This run uses the ASAP7 PDK with modified .lib files. The gates' delay, capacitance and power values were changed, so the results differ from those of the original ASAP7. The other PDK files (.lef, .gds, wire RC) are unchanged.

File: src/rtl/sd_pkg.sv
// rtl/sd_pkg.sv - shared types and default constants for the serial sequence detector
package sd_pkg;

  typedef enum logic {
    RUN  = 1'b0,
    DONE = 1'b1
  } sd_state_t;

  localparam int         SD_CNT_W     = 8;
  localparam logic [3:0] SD_PATTERN   = 4'b1011;
  localparam int         SD_PAT_LEN   = 4;
  localparam int         SD_FRAME_LEN = 14;

endpackage

File: src/rtl/sd_bit_counter.sv
// rtl/sd_bit_counter.sv - frame bit counter that parks on the last bit index
module sd_bit_counter
  import sd_pkg::*;
#(
  parameter int FRAME_LEN = SD_FRAME_LEN
) (
  input  logic clk,
  input  logic rst,
  input  logic en,
  output logic last
);

  localparam logic [SD_CNT_W-1:0] CNT_LAST = SD_CNT_W'(FRAME_LEN - 1);

  logic [SD_CNT_W-1:0] cnt_q;
  logic [SD_CNT_W-1:0] cnt_d;

  assign last = (cnt_q == CNT_LAST);

  // Holding at the last index means the count can never wrap back into a live frame.
  always_comb begin
    cnt_d = cnt_q;
    if (en && !last) begin
      cnt_d = cnt_q + 1'b1;
    end
  end

  always_ff @(posedge clk) begin
    if (rst) begin
      cnt_q <= '0;
    end else begin
      cnt_q <= cnt_d;
    end
  end

endmodule

File: src/rtl/sd_sequence_detector.sv
// rtl/sd_sequence_detector.sv - Mealy serial pattern detector over one fixed-length frame
// SD_OVERLAP_EN selects overlapping detection; undefined clears history after each match.
module sd_sequence_detector
  import sd_pkg::*;
#(
  parameter int               PAT_LEN   = SD_PAT_LEN,
  parameter logic [PAT_LEN-1:0] PATTERN = SD_PATTERN,
  parameter int               FRAME_LEN = SD_FRAME_LEN
) (
  input  logic clk,
  input  logic rst,
  input  logic pattern_in,
  output logic Dout,
  output logic done
);

  localparam int               HV_W   = $clog2(PAT_LEN);
  localparam logic [HV_W-1:0]  HV_MAX = HV_W'(PAT_LEN - 1);

  sd_state_t          state_q, state_d;
  logic [PAT_LEN-2:0] hist_q, hist_d;
  logic [HV_W-1:0]    hvalid_q, hvalid_d;
  logic [PAT_LEN-1:0] window;
  logic               match;
  logic               last;
  logic               cnt_en;

  assign cnt_en = (state_q == RUN);

  sd_bit_counter #(
    .FRAME_LEN(FRAME_LEN)
  ) u_bit_counter (
    .clk (clk),
    .rst (rst),
    .en  (cnt_en),
    .last(last)
  );

  always_comb begin
    state_d  = state_q;
    hist_d   = hist_q;
    hvalid_d = hvalid_q;
    window   = {hist_q, pattern_in};
    // rst gates the flag so a held reset never reports stale history.
    match    = (state_q == RUN) && !rst && (hvalid_q == HV_MAX) && (window == PATTERN);

    if (state_q == RUN) begin
      hist_d = window[PAT_LEN-2:0];
      if (hvalid_q != HV_MAX) begin
        hvalid_d = hvalid_q + 1'b1;
      end
`ifdef SD_OVERLAP_EN
`else
      if (match) begin
        hist_d   = '0;
        hvalid_d = '0;
      end
`endif
      if (last) begin
        state_d = DONE;
      end
    end
  end

  always_ff @(posedge clk) begin
    if (rst) begin
      state_q  <= RUN;
      hist_q   <= '0;
      hvalid_q <= '0;
    end else begin
      state_q  <= state_d;
      hist_q   <= hist_d;
      hvalid_q <= hvalid_d;
    end
  end

  assign Dout = match;
  assign done = (state_q == DONE);

endmodule

File: config.mk
export PLATFORM = asap7
export DESIGN_NAME = sd_sequence_detector
export DESIGN_NICKNAME = d
export VERILOG_FILES = /design/src/rtl/sd_pkg.sv /design/src/rtl/sd_bit_counter.sv /design/src/rtl/sd_sequence_detector.sv
export SDC_FILE = /design/constraint.sdc
export NUM_CORES = 1
export LEC_CHECK = 0
export BUFFER_PORTS_ARGS = -buffer_cell BUFx2_ASAP7_75t_R
export CORE_MARGIN = 1
export CORE_UTILIZATION = 50
export CORNER = WC
export CTS_CLUSTER_DIAMETER = 25
export DETAILED_ROUTE_END_ITERATION = 8
export GPL_TIMING_DRIVEN = 0
export PLACE_DENSITY = 0.79
export SETUP_SLACK_MARGIN = 30.0
export SYNTH_ARGS = -nofsm -noshare
export SYNTH_HDL_FRONTEND = slang
export SYNTH_SLANG_ARGS = --single-unit
export WC_NLDM_LIB_FILES = /design/modified/asap7sc7p5t_AO_RVT_SS_nldm_211120.lib /design/modified/asap7sc7p5t_INVBUF_RVT_SS_nldm_220122.lib /design/modified/asap7sc7p5t_OA_RVT_SS_nldm_211120.lib /design/modified/asap7sc7p5t_SIMPLE_RVT_SS_nldm_211120.lib /design/modified/asap7sc7p5t_SEQ_RVT_SS_nldm_220123.lib
File: constraint.sdc
# times in ps, capacitances in fF
create_clock -name clk -period 460 [get_ports clk]
set_input_delay 92 -clock clk [delete_from_list [all_inputs] [get_ports clk]]
set_output_delay 92 -clock clk [all_outputs]
set_load 10 [all_outputs]
File: asap7_excerpts/config.mk
# Some lines of asap7/config.mk
# A value set with ?= is a default, which the design's own settings replace.
export DONT_USE_CELLS          = *x1p*_ASAP7* *xp*_ASAP7*
export DONT_USE_CELLS          += SDF* ICG*
export IO_PLACER_H             ?= M4
export IO_PLACER_V             ?= M5
export PLACE_DENSITY ?= 0.60
export MIN_ROUTING_LAYER       ?= M2
export MIN_CLK_ROUTING_LAYER   ?= M4
export MAX_ROUTING_LAYER       ?= M7
File: asap7_excerpts/tech.lef
# Some lines of asap7/lef/asap7_tech_1x_201209.lef
LAYER M1
  TYPE ROUTING ;
  DIRECTION VERTICAL ;
  PITCH 0.036 ;
  WIDTH 0.018 ;
END M1
LAYER M2
  TYPE ROUTING ;
  DIRECTION HORIZONTAL ;
  WIDTH 0.018 ;
  PITCH 0.045 0.036 ;
END M2
LAYER M3
  TYPE ROUTING ;
  DIRECTION VERTICAL ;
  PITCH 0.036 ;
  WIDTH 0.018 ;
END M3
LAYER M4
  TYPE ROUTING ;
  DIRECTION HORIZONTAL ;
  PITCH 0.048 ;
  WIDTH 0.024 ;
END M4
LAYER M5
  TYPE ROUTING ;
  DIRECTION VERTICAL ;
  PITCH 0.048 ;
  WIDTH 0.024 ;
END M5
LAYER M6
  TYPE ROUTING ;
  DIRECTION HORIZONTAL ;
  PITCH 0.064 ;
  WIDTH 0.032 ;
END M6
LAYER M7
  TYPE ROUTING ;
  DIRECTION VERTICAL ;
  PITCH 0.064 ;
  WIDTH 0.032 ;
  TYPE ROUTING ;
  DIRECTION VERTICAL ;
END M7
# Some lines of asap7/lef/asap7sc7p5t_28_R_1x_220121a.lef
SITE asap7sc7p5t
  CLASS CORE ;
  SIZE 0.054 BY 0.270 ;
END asap7sc7p5t
File: asap7_excerpts/setRC.tcl
# Some lines of asap7/setRC.tcl
# Resistance in kohm and capacitance in fF, per um of wire. Final timing uses extracted values instead.
set_layer_rc -layer M2 -resistance 4.62311E-02 -capacitance 1.84542E-01
set_layer_rc -layer M3 -resistance 3.63251E-02 -capacitance 1.53955E-01
set_layer_rc -layer M4 -resistance 2.03083E-02 -capacitance 1.89434E-01
set_layer_rc -layer M5 -resistance 1.93005E-02 -capacitance 1.71593E-01
set_layer_rc -layer M6 -resistance 1.18619E-02 -capacitance 1.76146E-01
set_layer_rc -layer M7 -resistance 1.25311E-02 -capacitance 1.47030E-01
set_wire_rc -signal -resistance 3.23151E-02 -capacitance 1.73323E-01
set_wire_rc -clock -resistance 5.13971E-02 -capacitance 1.44549E-01
File: asap7_excerpts/modified/cells.lib
/* Modified .lib (not the original ASAP7 values) */
/* An excerpt, not the whole library; the values are the modified ones that the flow read. It holds,
   for a selection of cell families, the type with the most instances after synthesis of the first
   run. It also covers part of the worst setup path after synthesis of the first run. Some of that
   path's arcs have their delay table, with only the index points near the path's slews and loads.
   Further tables are examples, with their first few index points only. All files have the units and
   conditions of the first. Everything else is left out. */
/* /design/modified/asap7sc7p5t_AO_RVT_SS_nldm_211120.lib (modified) */
library (asap7sc7p5t_AO_RVT_SS_nldm_211120) {
  delay_model : table_lookup;
  capacitive_load_unit (1,ff);
  leakage_power_unit : "1pW";
  time_unit : "1ps";
  voltage_unit : "1V";
  nom_voltage : 0.63;
  lu_table_template (delay_template_7x7_x1) {
    variable_1 : input_net_transition;
    variable_2 : total_output_net_capacitance;
  }
  power_lut_template (power_template_7x7_x1) {
    variable_1 : input_transition_time;
    variable_2 : total_output_net_capacitance;
  }
  cell (AOI211x1_ASAP7_75t_R) {
    area : 0.17496;
    leakage_power () {
      value : 2166.29;
    }
    pin (Y) {
      direction : output;
      function : "(!A1 * !B * !C) + (!A2 * !B * !C)";
      timing () {
        related_pin : "A1";
        timing_sense : negative_unate;
        timing_type : combinational;
        cell_rise (delay_template_7x7_x1) {
          index_1 ("5, 10, 20");
          index_2 ("0.72, 1.44, 2.88");
          values ( \
            "19.8364, 26.7623, 40.5557", \
            "21.2422, 28.1736, 41.9768", \
            "23.4765, 30.4513, 44.2628" \
          );
        }
      }
      internal_power () {
        related_pin : "C";
        when : "(!A1 * !A2 * !B)";
        rise_power (power_template_7x7_x1) {
          index_1 ("5, 10");
          index_2 ("0.72, 1.44");
          values ( \
            "0.113779, 0.114998", \
            "0.11141, 0.11277" \
          );
        }
      }
    }
    pin (A1) {
      direction : input;
      capacitance : 0.859626;
      rise_capacitance : 0.856691;
      fall_capacitance : 0.859626;
    }
    pin (A2) {
      direction : input;
      capacitance : 0.952434;
      rise_capacitance : 0.941698;
      fall_capacitance : 0.952434;
    }
    pin (B) {
      direction : input;
      capacitance : 0.926731;
      rise_capacitance : 0.916862;
      fall_capacitance : 0.926731;
    }
    pin (C) {
      direction : input;
      capacitance : 1.02198;
      rise_capacitance : 1.02198;
      fall_capacitance : 1.01876;
    }
  }
}
/* /design/modified/asap7sc7p5t_INVBUF_RVT_SS_nldm_220122.lib (modified) */
library (asap7sc7p5t_INVBUF_RVT_SS_nldm_211120) {
  lu_table_template (delay_template_7x7_x1) {
    variable_1 : input_net_transition;
    variable_2 : total_output_net_capacitance;
  }
  cell (BUFx6f_ASAP7_75t_R) {
    area : 0.1458;
    leakage_power () {
      value : 10070.7;
    }
    pin (Y) {
      direction : output;
      function : "A";
      timing () {
        related_pin : "A";
        timing_sense : positive_unate;
        timing_type : combinational;
        cell_rise (delay_template_7x7_x1) {
          index_1 ("5, 10");
          index_2 ("2.88, 5.76");
          values ( \
            "18.8908, 22.3756", \
            "20.6406, 24.1847" \
          );
        }
      }
    }
    pin (A) {
      direction : input;
      capacitance : 1.4662;
      rise_capacitance : 1.4662;
      fall_capacitance : 1.46461;
    }
  }
  cell (INVx1_ASAP7_75t_R) {
    area : 0.04374;
    leakage_power () {
      value : 905.162;
    }
    pin (Y) {
      direction : output;
      function : "!A";
    }
    pin (A) {
      direction : input;
      capacitance : 0.532465;
      rise_capacitance : 0.532465;
      fall_capacitance : 0.531863;
    }
  }
  cell (INVx4_ASAP7_75t_R) {
    area : 0.08748;
    pin (Y) {
      direction : output;
      function : "!A";
      timing () {
        related_pin : "A";
        timing_sense : negative_unate;
        timing_type : combinational;
        cell_fall (delay_template_7x7_x1) {
          index_1 ("80, 160");
          index_2 ("2.88, 5.76");
          values ( \
            "29.1929, 39.3773", \
            "39.2612, 53.4095" \
          );
        }
      }
    }
    pin (A) {
      direction : input;
      capacitance : 1.99726;
      rise_capacitance : 1.99726;
      fall_capacitance : 1.99551;
    }
  }
}
/* /design/modified/asap7sc7p5t_OA_RVT_SS_nldm_211120.lib (modified) */
library (asap7sc7p5t_OA_RVT_SS_nldm_211120) {
  lu_table_template (delay_template_7x7_x1) {
    variable_1 : input_net_transition;
    variable_2 : total_output_net_capacitance;
  }
  power_lut_template (power_template_7x7_x1) {
    variable_1 : input_transition_time;
    variable_2 : total_output_net_capacitance;
  }
  cell (OA211x2_ASAP7_75t_R) {
    area : 0.11664;
    leakage_power () {
      value : 2469.19;
    }
    pin (Y) {
      direction : output;
      function : "(A1 * B * C) + (A2 * B * C)";
      timing () {
        related_pin : "A1";
        timing_sense : positive_unate;
        timing_type : combinational;
        cell_rise (delay_template_7x7_x1) {
          index_1 ("5, 10");
          index_2 ("1.44, 2.88");
          values ( \
            "51.4541, 60.3274", \
            "53.3411, 62.1927" \
          );
        }
      }
      internal_power () {
        related_pin : "C";
        when : "(!A1 * A2 * B)";
        rise_power (power_template_7x7_x1) {
          index_1 ("5, 10, 20");
          index_2 ("1.44, 2.88");
          values ( \
            "0.119689, 0.122826", \
            "0.119127, 0.122272", \
            "0.118136, 0.121531" \
          );
        }
      }
    }
    pin (A1) {
      direction : input;
      capacitance : 0.583748;
      rise_capacitance : 0.58057;
      fall_capacitance : 0.583748;
    }
    pin (A2) {
      direction : input;
      capacitance : 0.62101;
      rise_capacitance : 0.62101;
      fall_capacitance : 0.620429;
    }
    pin (B) {
      direction : input;
      capacitance : 0.470775;
      rise_capacitance : 0.470775;
      fall_capacitance : 0.464316;
    }
    pin (C) {
      direction : input;
      capacitance : 0.483951;
      rise_capacitance : 0.483951;
      fall_capacitance : 0.475067;
    }
  }
}
/* /design/modified/asap7sc7p5t_SIMPLE_RVT_SS_nldm_211120.lib (modified) */
library (asap7sc7p5t_SIMPLE_RVT_SS_nldm_211120) {
  lu_table_template (delay_template_7x7_x1) {
    variable_1 : input_net_transition;
    variable_2 : total_output_net_capacitance;
  }
  cell (AND3x1_ASAP7_75t_R) {
    area : 0.08748;
    leakage_power () {
      value : 1658.58;
    }
    pin (Y) {
      direction : output;
      function : "(A * B * C)";
      timing () {
        related_pin : "A";
        timing_sense : positive_unate;
        timing_type : combinational;
        cell_rise (delay_template_7x7_x1) {
          index_1 ("5, 10, 20");
          index_2 ("0.72, 1.44");
          values ( \
            "41.7483, 49.3429", \
            "43.3241, 50.874", \
            "46.9364, 54.5084" \
          );
        }
      }
    }
    pin (A) {
      direction : input;
      capacitance : 0.663888;
      rise_capacitance : 0.661926;
      fall_capacitance : 0.663888;
    }
    pin (B) {
      direction : input;
      capacitance : 0.618471;
      rise_capacitance : 0.618471;
      fall_capacitance : 0.607401;
    }
    pin (C) {
      direction : input;
      capacitance : 0.617515;
      rise_capacitance : 0.617515;
      fall_capacitance : 0.604305;
    }
  }
  cell (NAND2x1_ASAP7_75t_R) {
    area : 0.08748;
    leakage_power () {
      value : 1693.03;
    }
    pin (Y) {
      direction : output;
      function : "(!A) + (!B)";
      timing () {
        related_pin : "A";
        timing_sense : negative_unate;
        timing_type : combinational;
        cell_rise (delay_template_7x7_x1) {
          index_1 ("5, 10, 20");
          index_2 ("0.72, 1.44");
          values ( \
            "15.2472, 20.0818", \
            "16.9219, 21.7981", \
            "20.5254, 25.372" \
          );
        }
      }
    }
    pin (A) {
      direction : input;
      capacitance : 1.11913;
      rise_capacitance : 1.11913;
      fall_capacitance : 1.07983;
    }
    pin (B) {
      direction : input;
      capacitance : 1.11858;
      rise_capacitance : 1.11847;
      fall_capacitance : 1.11858;
    }
  }
  cell (NOR2x1_ASAP7_75t_R) {
    area : 0.08748;
    leakage_power () {
      value : 1893.54;
    }
    pin (Y) {
      direction : output;
      function : "(!A * !B)";
      timing () {
        related_pin : "B";
        timing_sense : negative_unate;
        timing_type : combinational;
        cell_rise (delay_template_7x7_x1) {
          index_1 ("40, 80");
          index_2 ("5.76, 11.52");
          values ( \
            "55.8692, 92.8464", \
            "69.007, 105.907" \
          );
        }
      }
    }
    pin (A) {
      direction : input;
      capacitance : 0.874391;
      rise_capacitance : 0.849176;
      fall_capacitance : 0.874391;
    }
    pin (B) {
      direction : input;
      capacitance : 0.888758;
      rise_capacitance : 0.888758;
      fall_capacitance : 0.887156;
    }
  }
  cell (OR4x1_ASAP7_75t_R) {
    area : 0.10206;
    leakage_power () {
      value : 1332.51;
    }
    pin (Y) {
      direction : output;
      function : "(A) + (B) + (C) + (D)";
    }
    pin (A) {
      direction : input;
      capacitance : 0.559528;
      rise_capacitance : 0.559528;
      fall_capacitance : 0.556682;
    }
    pin (B) {
      direction : input;
      capacitance : 0.514979;
      rise_capacitance : 0.508516;
      fall_capacitance : 0.514979;
    }
    pin (C) {
      direction : input;
      capacitance : 0.510912;
      rise_capacitance : 0.502926;
      fall_capacitance : 0.510912;
    }
    pin (D) {
      direction : input;
      capacitance : 0.530195;
      rise_capacitance : 0.520444;
      fall_capacitance : 0.530195;
    }
  }
  cell (OR4x2_ASAP7_75t_R) {
    area : 0.11664;
    pin (Y) {
      direction : output;
      function : "(A) + (B) + (C) + (D)";
      timing () {
        related_pin : "A";
        timing_sense : positive_unate;
        timing_type : combinational;
        cell_fall (delay_template_7x7_x1) {
          index_1 ("20, 40, 80");
          index_2 ("1.44, 2.88, 5.76");
          values ( \
            "70.9343, 78.7868, 91.0117", \
            "75.7447, 83.5795, 95.809", \
            "87.4446, 95.2441, 107.301" \
          );
        }
      }
    }
    pin (A) {
      direction : input;
      capacitance : 0.557929;
      rise_capacitance : 0.557929;
      fall_capacitance : 0.555034;
    }
    pin (B) {
      direction : input;
      capacitance : 0.512846;
      rise_capacitance : 0.507024;
      fall_capacitance : 0.512846;
    }
    pin (C) {
      direction : input;
      capacitance : 0.51045;
      rise_capacitance : 0.503585;
      fall_capacitance : 0.51045;
    }
    pin (D) {
      direction : input;
      capacitance : 0.528518;
      rise_capacitance : 0.519079;
      fall_capacitance : 0.528518;
    }
  }
  cell (XOR2x2_ASAP7_75t_R) {
    area : 0.16038;
    leakage_power () {
      value : 6056.42;
    }
    pin (Y) {
      direction : output;
      function : "(A * !B) + (!A * B)";
      timing () {
        related_pin : "A";
        timing_sense : positive_unate;
        timing_type : combinational;
        when : "!B";
        cell_rise (delay_template_7x7_x1) {
          index_1 ("5, 10");
          index_2 ("1.44, 2.88");
          values ( \
            "35.6363, 42.2231", \
            "37.2076, 43.7803" \
          );
        }
      }
    }
    pin (A) {
      direction : input;
      capacitance : 0.974343;
      rise_capacitance : 0.901033;
      fall_capacitance : 0.974343;
    }
    pin (B) {
      direction : input;
      capacitance : 1.03633;
      rise_capacitance : 1.03633;
      fall_capacitance : 1.02712;
    }
  }
}
/* /design/modified/asap7sc7p5t_SEQ_RVT_SS_nldm_220123.lib (modified) */
library (asap7sc7p5t_SEQ_RVT_SS_nldm_220123) {
  lu_table_template (delay_template_7x7) {
    variable_1 : input_net_transition;
    variable_2 : total_output_net_capacitance;
  }
  power_lut_template (passive_power_template_7x1) {
    variable_1 : input_transition_time;
  }
  cell (DFFHQNx1_ASAP7_75t_R) {
    area : 0.2916;
    leakage_power () {
      value : 3526.03;
    }
    pin (QN) {
      direction : output;
      function : "IQN";
      timing () {
        related_pin : "CLK";
        timing_sense : non_unate;
        timing_type : rising_edge;
        cell_rise (delay_template_7x7) {
          index_1 ("5, 10");
          index_2 ("5.76, 11.52");
          values ( \
            "122.275, 164.454", \
            "124.278, 166.46" \
          );
        }
      }
    }
    pin (CLK) {
      direction : input;
      capacitance : 0.527033;
      rise_capacitance : 0.526949;
      fall_capacitance : 0.527033;
      internal_power () {
        when : "(!D * !QN)";
        fall_power (passive_power_template_7x1) {
          index_1 ("5, 10, 20");
          values ( \
            "0.324937, 0.323423, 0.320473" \
          );
        }
      }
    }
    pin (D) {
      direction : input;
      capacitance : 0.619177;
      rise_capacitance : 0.619177;
      fall_capacitance : 0.612015;
    }
    ff (IQN,IQNN) {
      clocked_on : "CLK";
      next_state : "!D";
    }
  }
}
(results with the modified .lib)
## The excerpt's cells in the synthesized netlist of the first run

Cells by type:

| cell | number | area of all instances (µm²) |
|---|---|---|
| DFFHQNx1 | 14 | 4.082 |
| INVx1 | 8 | 0.350 |
| OA211x2 | 5 | 0.583 |
| AND3x1 | 4 | 0.350 |
| NOR2x1 | 4 | 0.350 |
| AOI211x1 | 3 | 0.525 |
| OR4x1 | 3 | 0.306 |
| XOR2x2 | 2 | 0.321 |
| BUFx6f | 1 | 0.146 |
| OR4x2 | 1 | 0.117 |
| INVx4 | 1 | 0.087 |
| NAND2x1 | 1 | 0.087 |
| types not in the excerpt (14) | 20 | 2.129 |
| total | 67 | 9.433 |

## Worst setup path after synthesis of the first run, arc by arc

OpenSTA, ideal clock, no wires.

| launch | value |
|---|---|
| path kind | register -> output |
| launch clock arrival | 0.0 ps |

Arcs:

| cell | timing arc | transitions | input slew (ps) | fanout | load (fF) | cell delay (ps) | arrival at the output (ps) |
|---|---|---|---|---|---|---|---|
| DFFHQNx1 | CLK to QN | rise to rise | 0.0 | 7 | 5.96 | 121.7 | 121.7 |
| INVx4 | A to Y | rise to fall | 110.8 | 3 | 2.51 | 31.6 | 153.3 |
| OR4x2 | A to Y | fall to fall | 35.9 | 5 | 3.37 | 84.7 | 238.0 |
| NOR2x1 | B to Y | fall to rise | 41.5 | 1 | 10.00 | 83.6 | 321.5 |

| end of the path | value |
|---|---|
| arrival | 321.5 ps |
| data required time | 368.0 ps |
| setup slack | 46.5 ps |

(results with the modified .lib)
==> results of run 1 <==
## where the power goes
part	switching [mW]	internal (mW)	leakage [nW]
Combinational	0.00249	0.00188	150
Clock	0.0108	0.00689	10.9
Sequential	0.00124	0.0211	43.3
Total	0.0145	0.0299	205
## cell type report
class | instances | area, sq um
fill | 90 | 5.58
multi-input combinational | 42 | 4.69
sequential | 14 | 4.11
timing repair buffer | 12 | 0.948
tap | 30 | 0.875
inverter | 9 | 0.452
clock buffer | 4 | 0.394
buffer | 2 | 0.219
## repair_timing
action                                  4_1_cts  5_1_grt
hold endpoints to repair                      0        0
resized for setup                             4        2
endpoints found under the setup margin        1        2
setup buffers                                 4        4
gates cloned                                  0        0
pin swaps                                     2        2
## state kept, by name (all words and copies together), names as in the netlist
name	cells
u_bit_counter.cnt_q	8
hist_q	3
hvalid_q	2
done	1
## layer usage
metal,up-vias,global-route usage,wire length (um)
M6,0,0,0
M2,340,0.0984,53
M7,-,0,0
M1,266,-,-
M4,10,0.0309,16
M5,0,0.0242,6
M3,43,0.0884,65
## final timing paths
path	slack (ps)	cells after the start	end
max reg2reg	48	4	u_bit_counter.cnt_q[7]
min reg2reg	120	1	u_bit_counter.cnt_q[2]
max	37	4	Dout
min	42	2	u_bit_counter.cnt_q[2]
## synth_stat cells
cell type	n
DFFHQNx1	14
INVx1	8
OA211x2	5
AND3x1	4
NOR2x1	4
AND2x2	3
AOI211x1	3
OR4x1	3
AO21x1	2
OA21x2	2
OAI21x1	2
OR3x1	2
XOR2x2	2
AND2x4	1
AND3x2	1
AND5x1	1
AOI21x1	1
BUFx2	1
BUFx6f	1
INVx4	1
NAND2x1	1
NOR3x1	1
OR2x2	1
OR4x2	1
OR5x1	1
XNOR2x2	1
## worst max-delay path, cell delays in order (launching register included)
cell,delay (ps)
DFFHQNx2,111
INVx4,19
OR4x2,74
NOR2x1,26
BUFx6f,36
## kinds of logic after synthesis
| kind of cell | Yosys count | share of synthesized area |
|---|---|---|
| xor+xnor | 3 | 0.0510 |
| flops | 14 | 0.433 |
| buf+inv | 11 | 0.0696 |
| simple gates | 24 | 0.252 |
| compound gates | 15 | 0.195 |
## layout by cell type, fill, tap and decap left out, types with 2 or more instances in the layout
| master | n |
|---|---|
| BUFx2 | 15 |
| DFFHQNx1 | 12 |
| INVx1 | 7 |
| OA211x2 | 5 |
| NOR2x1 | 4 |
| AND3x1 | 4 |
| OR4x1 | 3 |
| AOI211x1 | 3 |
| AND2x2 | 3 |
| BUFx6f | 2 |
| OAI21x1 | 2 |
| XOR2x2 | 2 |
| OA21x2 | 2 |
| OR3x1 | 2 |
| AO21x1 | 2 |
| DFFHQNx2 | 2 |
==> results.md, run 1 <==
- Status: complete, no violations
- Period utilization: 0.919
- Max_slew headroom: 0.703
- Worst r2r src: u_bit_counter.cnt_q[2]
- Dpl cells: 101
- Clock transition at the registers of the reported paths: 43 ps
- I/O Buffers: 4
- Worst setup path start: done
- Starting Density: 0.546
- Violation count after the first detailed-route iteration: 14
- Syn-to-layout area delta: 24.0%
- Diodes inserted: 0
- Min Tclk post-route: 423 ps
- CTS root buf: BUFx2
- Num ports: 5
- Final worst slack: 37.1 ps
- Static Leak: 205 nW
- Design Area, Final: 11.7 sq um
- DRT antenna net count: 0
- Sequential area share after synthesis: 0.433
- Global-route wire length before repair: 242 um
- Fin util: 0.677
- WL/cell: 1.26 um
- Nets: 87
- Max_cap viols: 0
- Tot GR Track Use: 0.0489
- Hold Startpoint: rst
- Syn Inst Count: 67
- Max frequency: 2360 MHz
- Post-place setup slack: 37.6 ps
- CTS Buf Count: 3
- Worst Path Max Fanout: 2
- CTS tree: done
- GP Congestion: 0.520
- Vias in the first global route: 600
- RSZ-0062 raised after global routing: false
- Vias per std cell: 5.83
- Count of final setup violators: 0
- Slew at the pin closest to its max-slew limit: 95.0 ps
- Top-area cell type share of the netlist area: 0.433
- Tot Pwr: 44.6 uW
- CTS sink cnt: 14
- Crit path required time: 368 ps
- Tightest Hold Check Type: input port to register
- DP Area: 10.6 sq um
- Clock latency on the worst-skew pair: 64 ps
- Hold Slack: 41.7 ps
- Drt pass-1 iters: 2
- Top post-synthesis cells by area: DFFHQNx1 (43%), OA211x2 (6.2%), AOI211x1 (5.6%)
- Startpoint types: register
- Peak supply drop: 0.00154 V
- Layout cell share with drive strength beyond 1: 0.470
- Setup crit end kind: primary output
- Final hold viol count: 0
- Avg Inst Size Synth: 0.141 sq um
- Core area: 17.3 sq um
- Drc violations: 0
- Cell accounting for the most synthesized area: DFFHQNx1
- Layout Skew: 6.56 ps
- Syn nets: 70
- Synth Warn #: 1
- Final Slew Violations: 0
- Setup_tns: 0 ps
- Setup CP Type: register to primary output
- Number of non-filler instances in the completed layout: 113
- Die area: 40.2 sq um
- Gr ovfl total: 0
- Via count: 659
- Synthesized flop and latch total: 14
- Distinct cells, synth: 26
- Post-Route WL: 142 um
- H-tree depth: 1
- Clock Path Buffers: 2
- Syn Std Cell Area: 9.43 sq um
- Power per cell area: 3820 nW/um^2
- Hold buffers post-CTS: 0
- Largest net degree at the start of global routing: 11
- Hpwl dp: 93.9 um
- Chip width: 6.34 um
- Num rows: 15
- Worst EP arrival: 331 ps
- Die height: 6.34 um
Power figures use the tool's default switching activity.
==> run 2, diff against run 1 <==
Settings changed: CTS_BUF_LIST set to BUFx2_ASAP7_75t_R.
(results with the modified .lib)
==> results.md, run 2 (same netlist as run 1, synthesis figures left out) <==
- Fill cells: 90 (unchanged)
- Global-route wire length before repair: 242 um (unchanged)
- Num rows: 15 (unchanged)
- Diodes inserted: 0 (unchanged)
- Crit path required time: 368 ps (about the same)
- Via count: 662 (was 659)
- CTS tree: done (unchanged)
- CP Capture Point: Dout (unchanged)
- Static Leak: 200 nW (was 205 nW)
- Count of final setup violators: 0 (unchanged)
- Crit path depth: 4 (unchanged)
- Drt pass-1 iters: 2 (unchanged)
- Max_cap viols: 0 (unchanged)
- RSZ-0062 raised after global routing: false (unchanged)
- Setup crit end kind: primary output (unchanged)
- H-tree depth: 1 (unchanged)
- CP top delay family: flip-flops (unchanged)
- Wire length on M4: 16 um (unchanged)
- Max frequency: 2360 MHz (about the same)
- Final hold viol count: 0 (unchanged)
- Min Tclk post-route: 423 ps (about the same)
- Reg2reg path depth: 4 (unchanged)
- Tightest Hold Check Type: input port to register (unchanged)
- Die height: 6.34 um (unchanged)
- Setup CP Type: register to primary output (unchanged)
- Slew at the pin closest to its max-slew limit: 95.4 ps (was 95.0 ps)
- Period utilization: 0.920 (was 0.919)
- WL/cell: 1.27 um (was 1.26 um)
- CTS root buf: BUFx2 (unchanged)
- Hold buffers post-CTS: 0 (unchanged)
- Nets: 87 (unchanged)
- Startpoint types: register (unchanged)
- Setup_tns: 0 ps (unchanged)
- GP Congestion: 0.520 (unchanged)
- Vias per std cell: 5.86 (was 5.83)
- Number of non-filler instances in the completed layout: 113 (unchanged)
- Starting Density: 0.546 (unchanged)
- R2r setup slk: 47 ps (was 48 ps)
- DP Area: 10.6 sq um (unchanged)
- Gr ovfl total: 0 (unchanged)
- Violation count after the first detailed-route iteration: 9 (was 14)
- Power per cell area: 3570 nW/um^2 (was 3820 nW/um^2)
- Commonest non-fill, non-tap cell in the layout: BUFx2 (unchanged)
- DRT antenna net count: 0 (unchanged)
- Largest register FFs: 8 (unchanged)
- Clock latency on the worst-skew pair: 64 ps (about the same)
- I/O Buffers: 4 (unchanged)
- Largest net degree at the start of global routing: 11 (unchanged)
- Status: complete, no violations (unchanged)
- Clock transition at the registers of the reported paths: 43 ps (about the same)
- Worst r2r src: u_bit_counter.cnt_q[2] (unchanged)
- Tot GR Track Use: 0.0489 (unchanged)
- Design Area, Final: 11.6 sq um (was 11.7 sq um)
- Worst EP arrival: 331 ps (about the same)
- Num ports: 5 (unchanged)
- Worst setup path start: done (unchanged)
- Worst path slowest cell: DFFHQNx2 (unchanged)
- Dpl cells: 101 (unchanged)
- Worst Path Max Fanout: 2 (unchanged)
- Layout cell share with drive strength beyond 1: 0.470 (unchanged)
- CTS sink cnt: 14 (unchanged)
- Routed M2 length: 53 um (unchanged)
- Vias in the first global route: 600 (unchanged)
- Most frequent cells in the layout: BUFx2 (15), DFFHQNx1 (12), INVx1 (7), OA211x2 (5) (unchanged)
- Final Slew Violations: 0 (unchanged)
- Largest stage delay on the critical path: 111 ps (about the same)
- Reg2Reg Capture Point: u_bit_counter.cnt_q[7] (unchanged)
- Post-Route WL: 143 um (was 142 um)
- Die area: 40.2 sq um (unchanged)
- Biggest regs: u_bit_counter.cnt_q (8), hist_q (3), hvalid_q (2) (unchanged)
- CTS Buf Count: 3 (unchanged)
- Critical-path cell list: INVx4, OR4x2, NOR2x1, BUFx6f (unchanged)
- Layout Skew: 6.75 ps (was 6.56 ps)
- Peak supply drop: 0.00106 V (was 0.00154 V)
- Core area: 17.3 sq um (unchanged)
- Hpwl dp: 93.9 um (unchanged)
- Chip width: 6.34 um (unchanged)
- Syn-to-layout area delta: 22.7% (was 24.0%)
- Drc violations: 0 (unchanged)
- Clock Path Buffers: 2 (unchanged)
- DR WL M3: 66 um (was 65 um)
- Largest register by flop count: u_bit_counter.cnt_q (unchanged)
- Max_slew headroom: 0.702 (was 0.703)
- WP buf/inv: 2 (unchanged)
## run 2: cell types whose count changed in the layout (fill, tap and decap cells not counted)
cell	previous run	this run
BUFx8	1	0
INVx2	1	2
## run 2: power by group
| part | switching, mW | internal, mW | total [mW] |
|---|---|---|---|
| Combinational | 0.00249 | 0.00188 | 0.00452 |
| Sequential | 0.00124 | 0.0211 | 0.0224 |
| Clock | 0.0108 | 0.00363 | 0.0145 |
| Total | 0.0146 | 0.0266 | 0.0414 |
## run 2: what timing repair did
action / CTS / global route
endpoints found under the setup margin: 1 / 2
setup buffers: 4 / 4
gates resized for setup: 4 / 2
pin swaps: 2 / 2
## run 2: metal layers
metal,GRT usage,share of wire,vias up
M7,0,0,-
M6,0,0,0
M5,0.0242,0.042,0
M4,0.0309,0.11,9
M3,0.0884,0.46,42
M2,0.0984,0.37,345
M1,-,-,266
## run 2: how the worst min path moves through the flow
stage / start / end / slack, ps / cells past startpoint
6_report: rst / u_bit_counter.cnt_q[2] / 41 / 2
4_1_cts: rst / u_bit_counter.cnt_q[2] / 42 / 2
2_1_floorplan: rst / u_bit_counter.cnt_q[2] / 84 / 1
3_5_place_dp: u_bit_counter.cnt_q[2] / u_bit_counter.cnt_q[2] / 119 / 1
3_3_place_gp: u_bit_counter.cnt_q[2] / u_bit_counter.cnt_q[2] / 119 / 1
5_1_grt: rst / u_bit_counter.cnt_q[2] / 42 / 2
## run 2: stage by stage
step	hold slack, ps	utilization	power, mW	setup slack (ps)
finish	41.5	0.670	0.0414	36.9
global route	42.0	0.670	0.0426	31.1
CTS	41.7	0.651	0.0408	30.8
detailed placement	119	0.614	0.0270	37.6
global placement	119	0.614	0.0270	39.2
floorplan	84.1	-	0.0263	46.5
## run 2: area by class of cell
type,count,area (sq um),share of cell area
multi-input cells,42,4.69,0.406
flip-flops and latches,14,4.11,0.355
repair buffers,12,0.948,0.0819
well taps,30,0.875,0.0756
inverters,9,0.452,0.0390
clock buffers,3,0.219,0.0189
plain buffers,2,0.219,0.0189
clock inverters,1,0.0583,0.00504
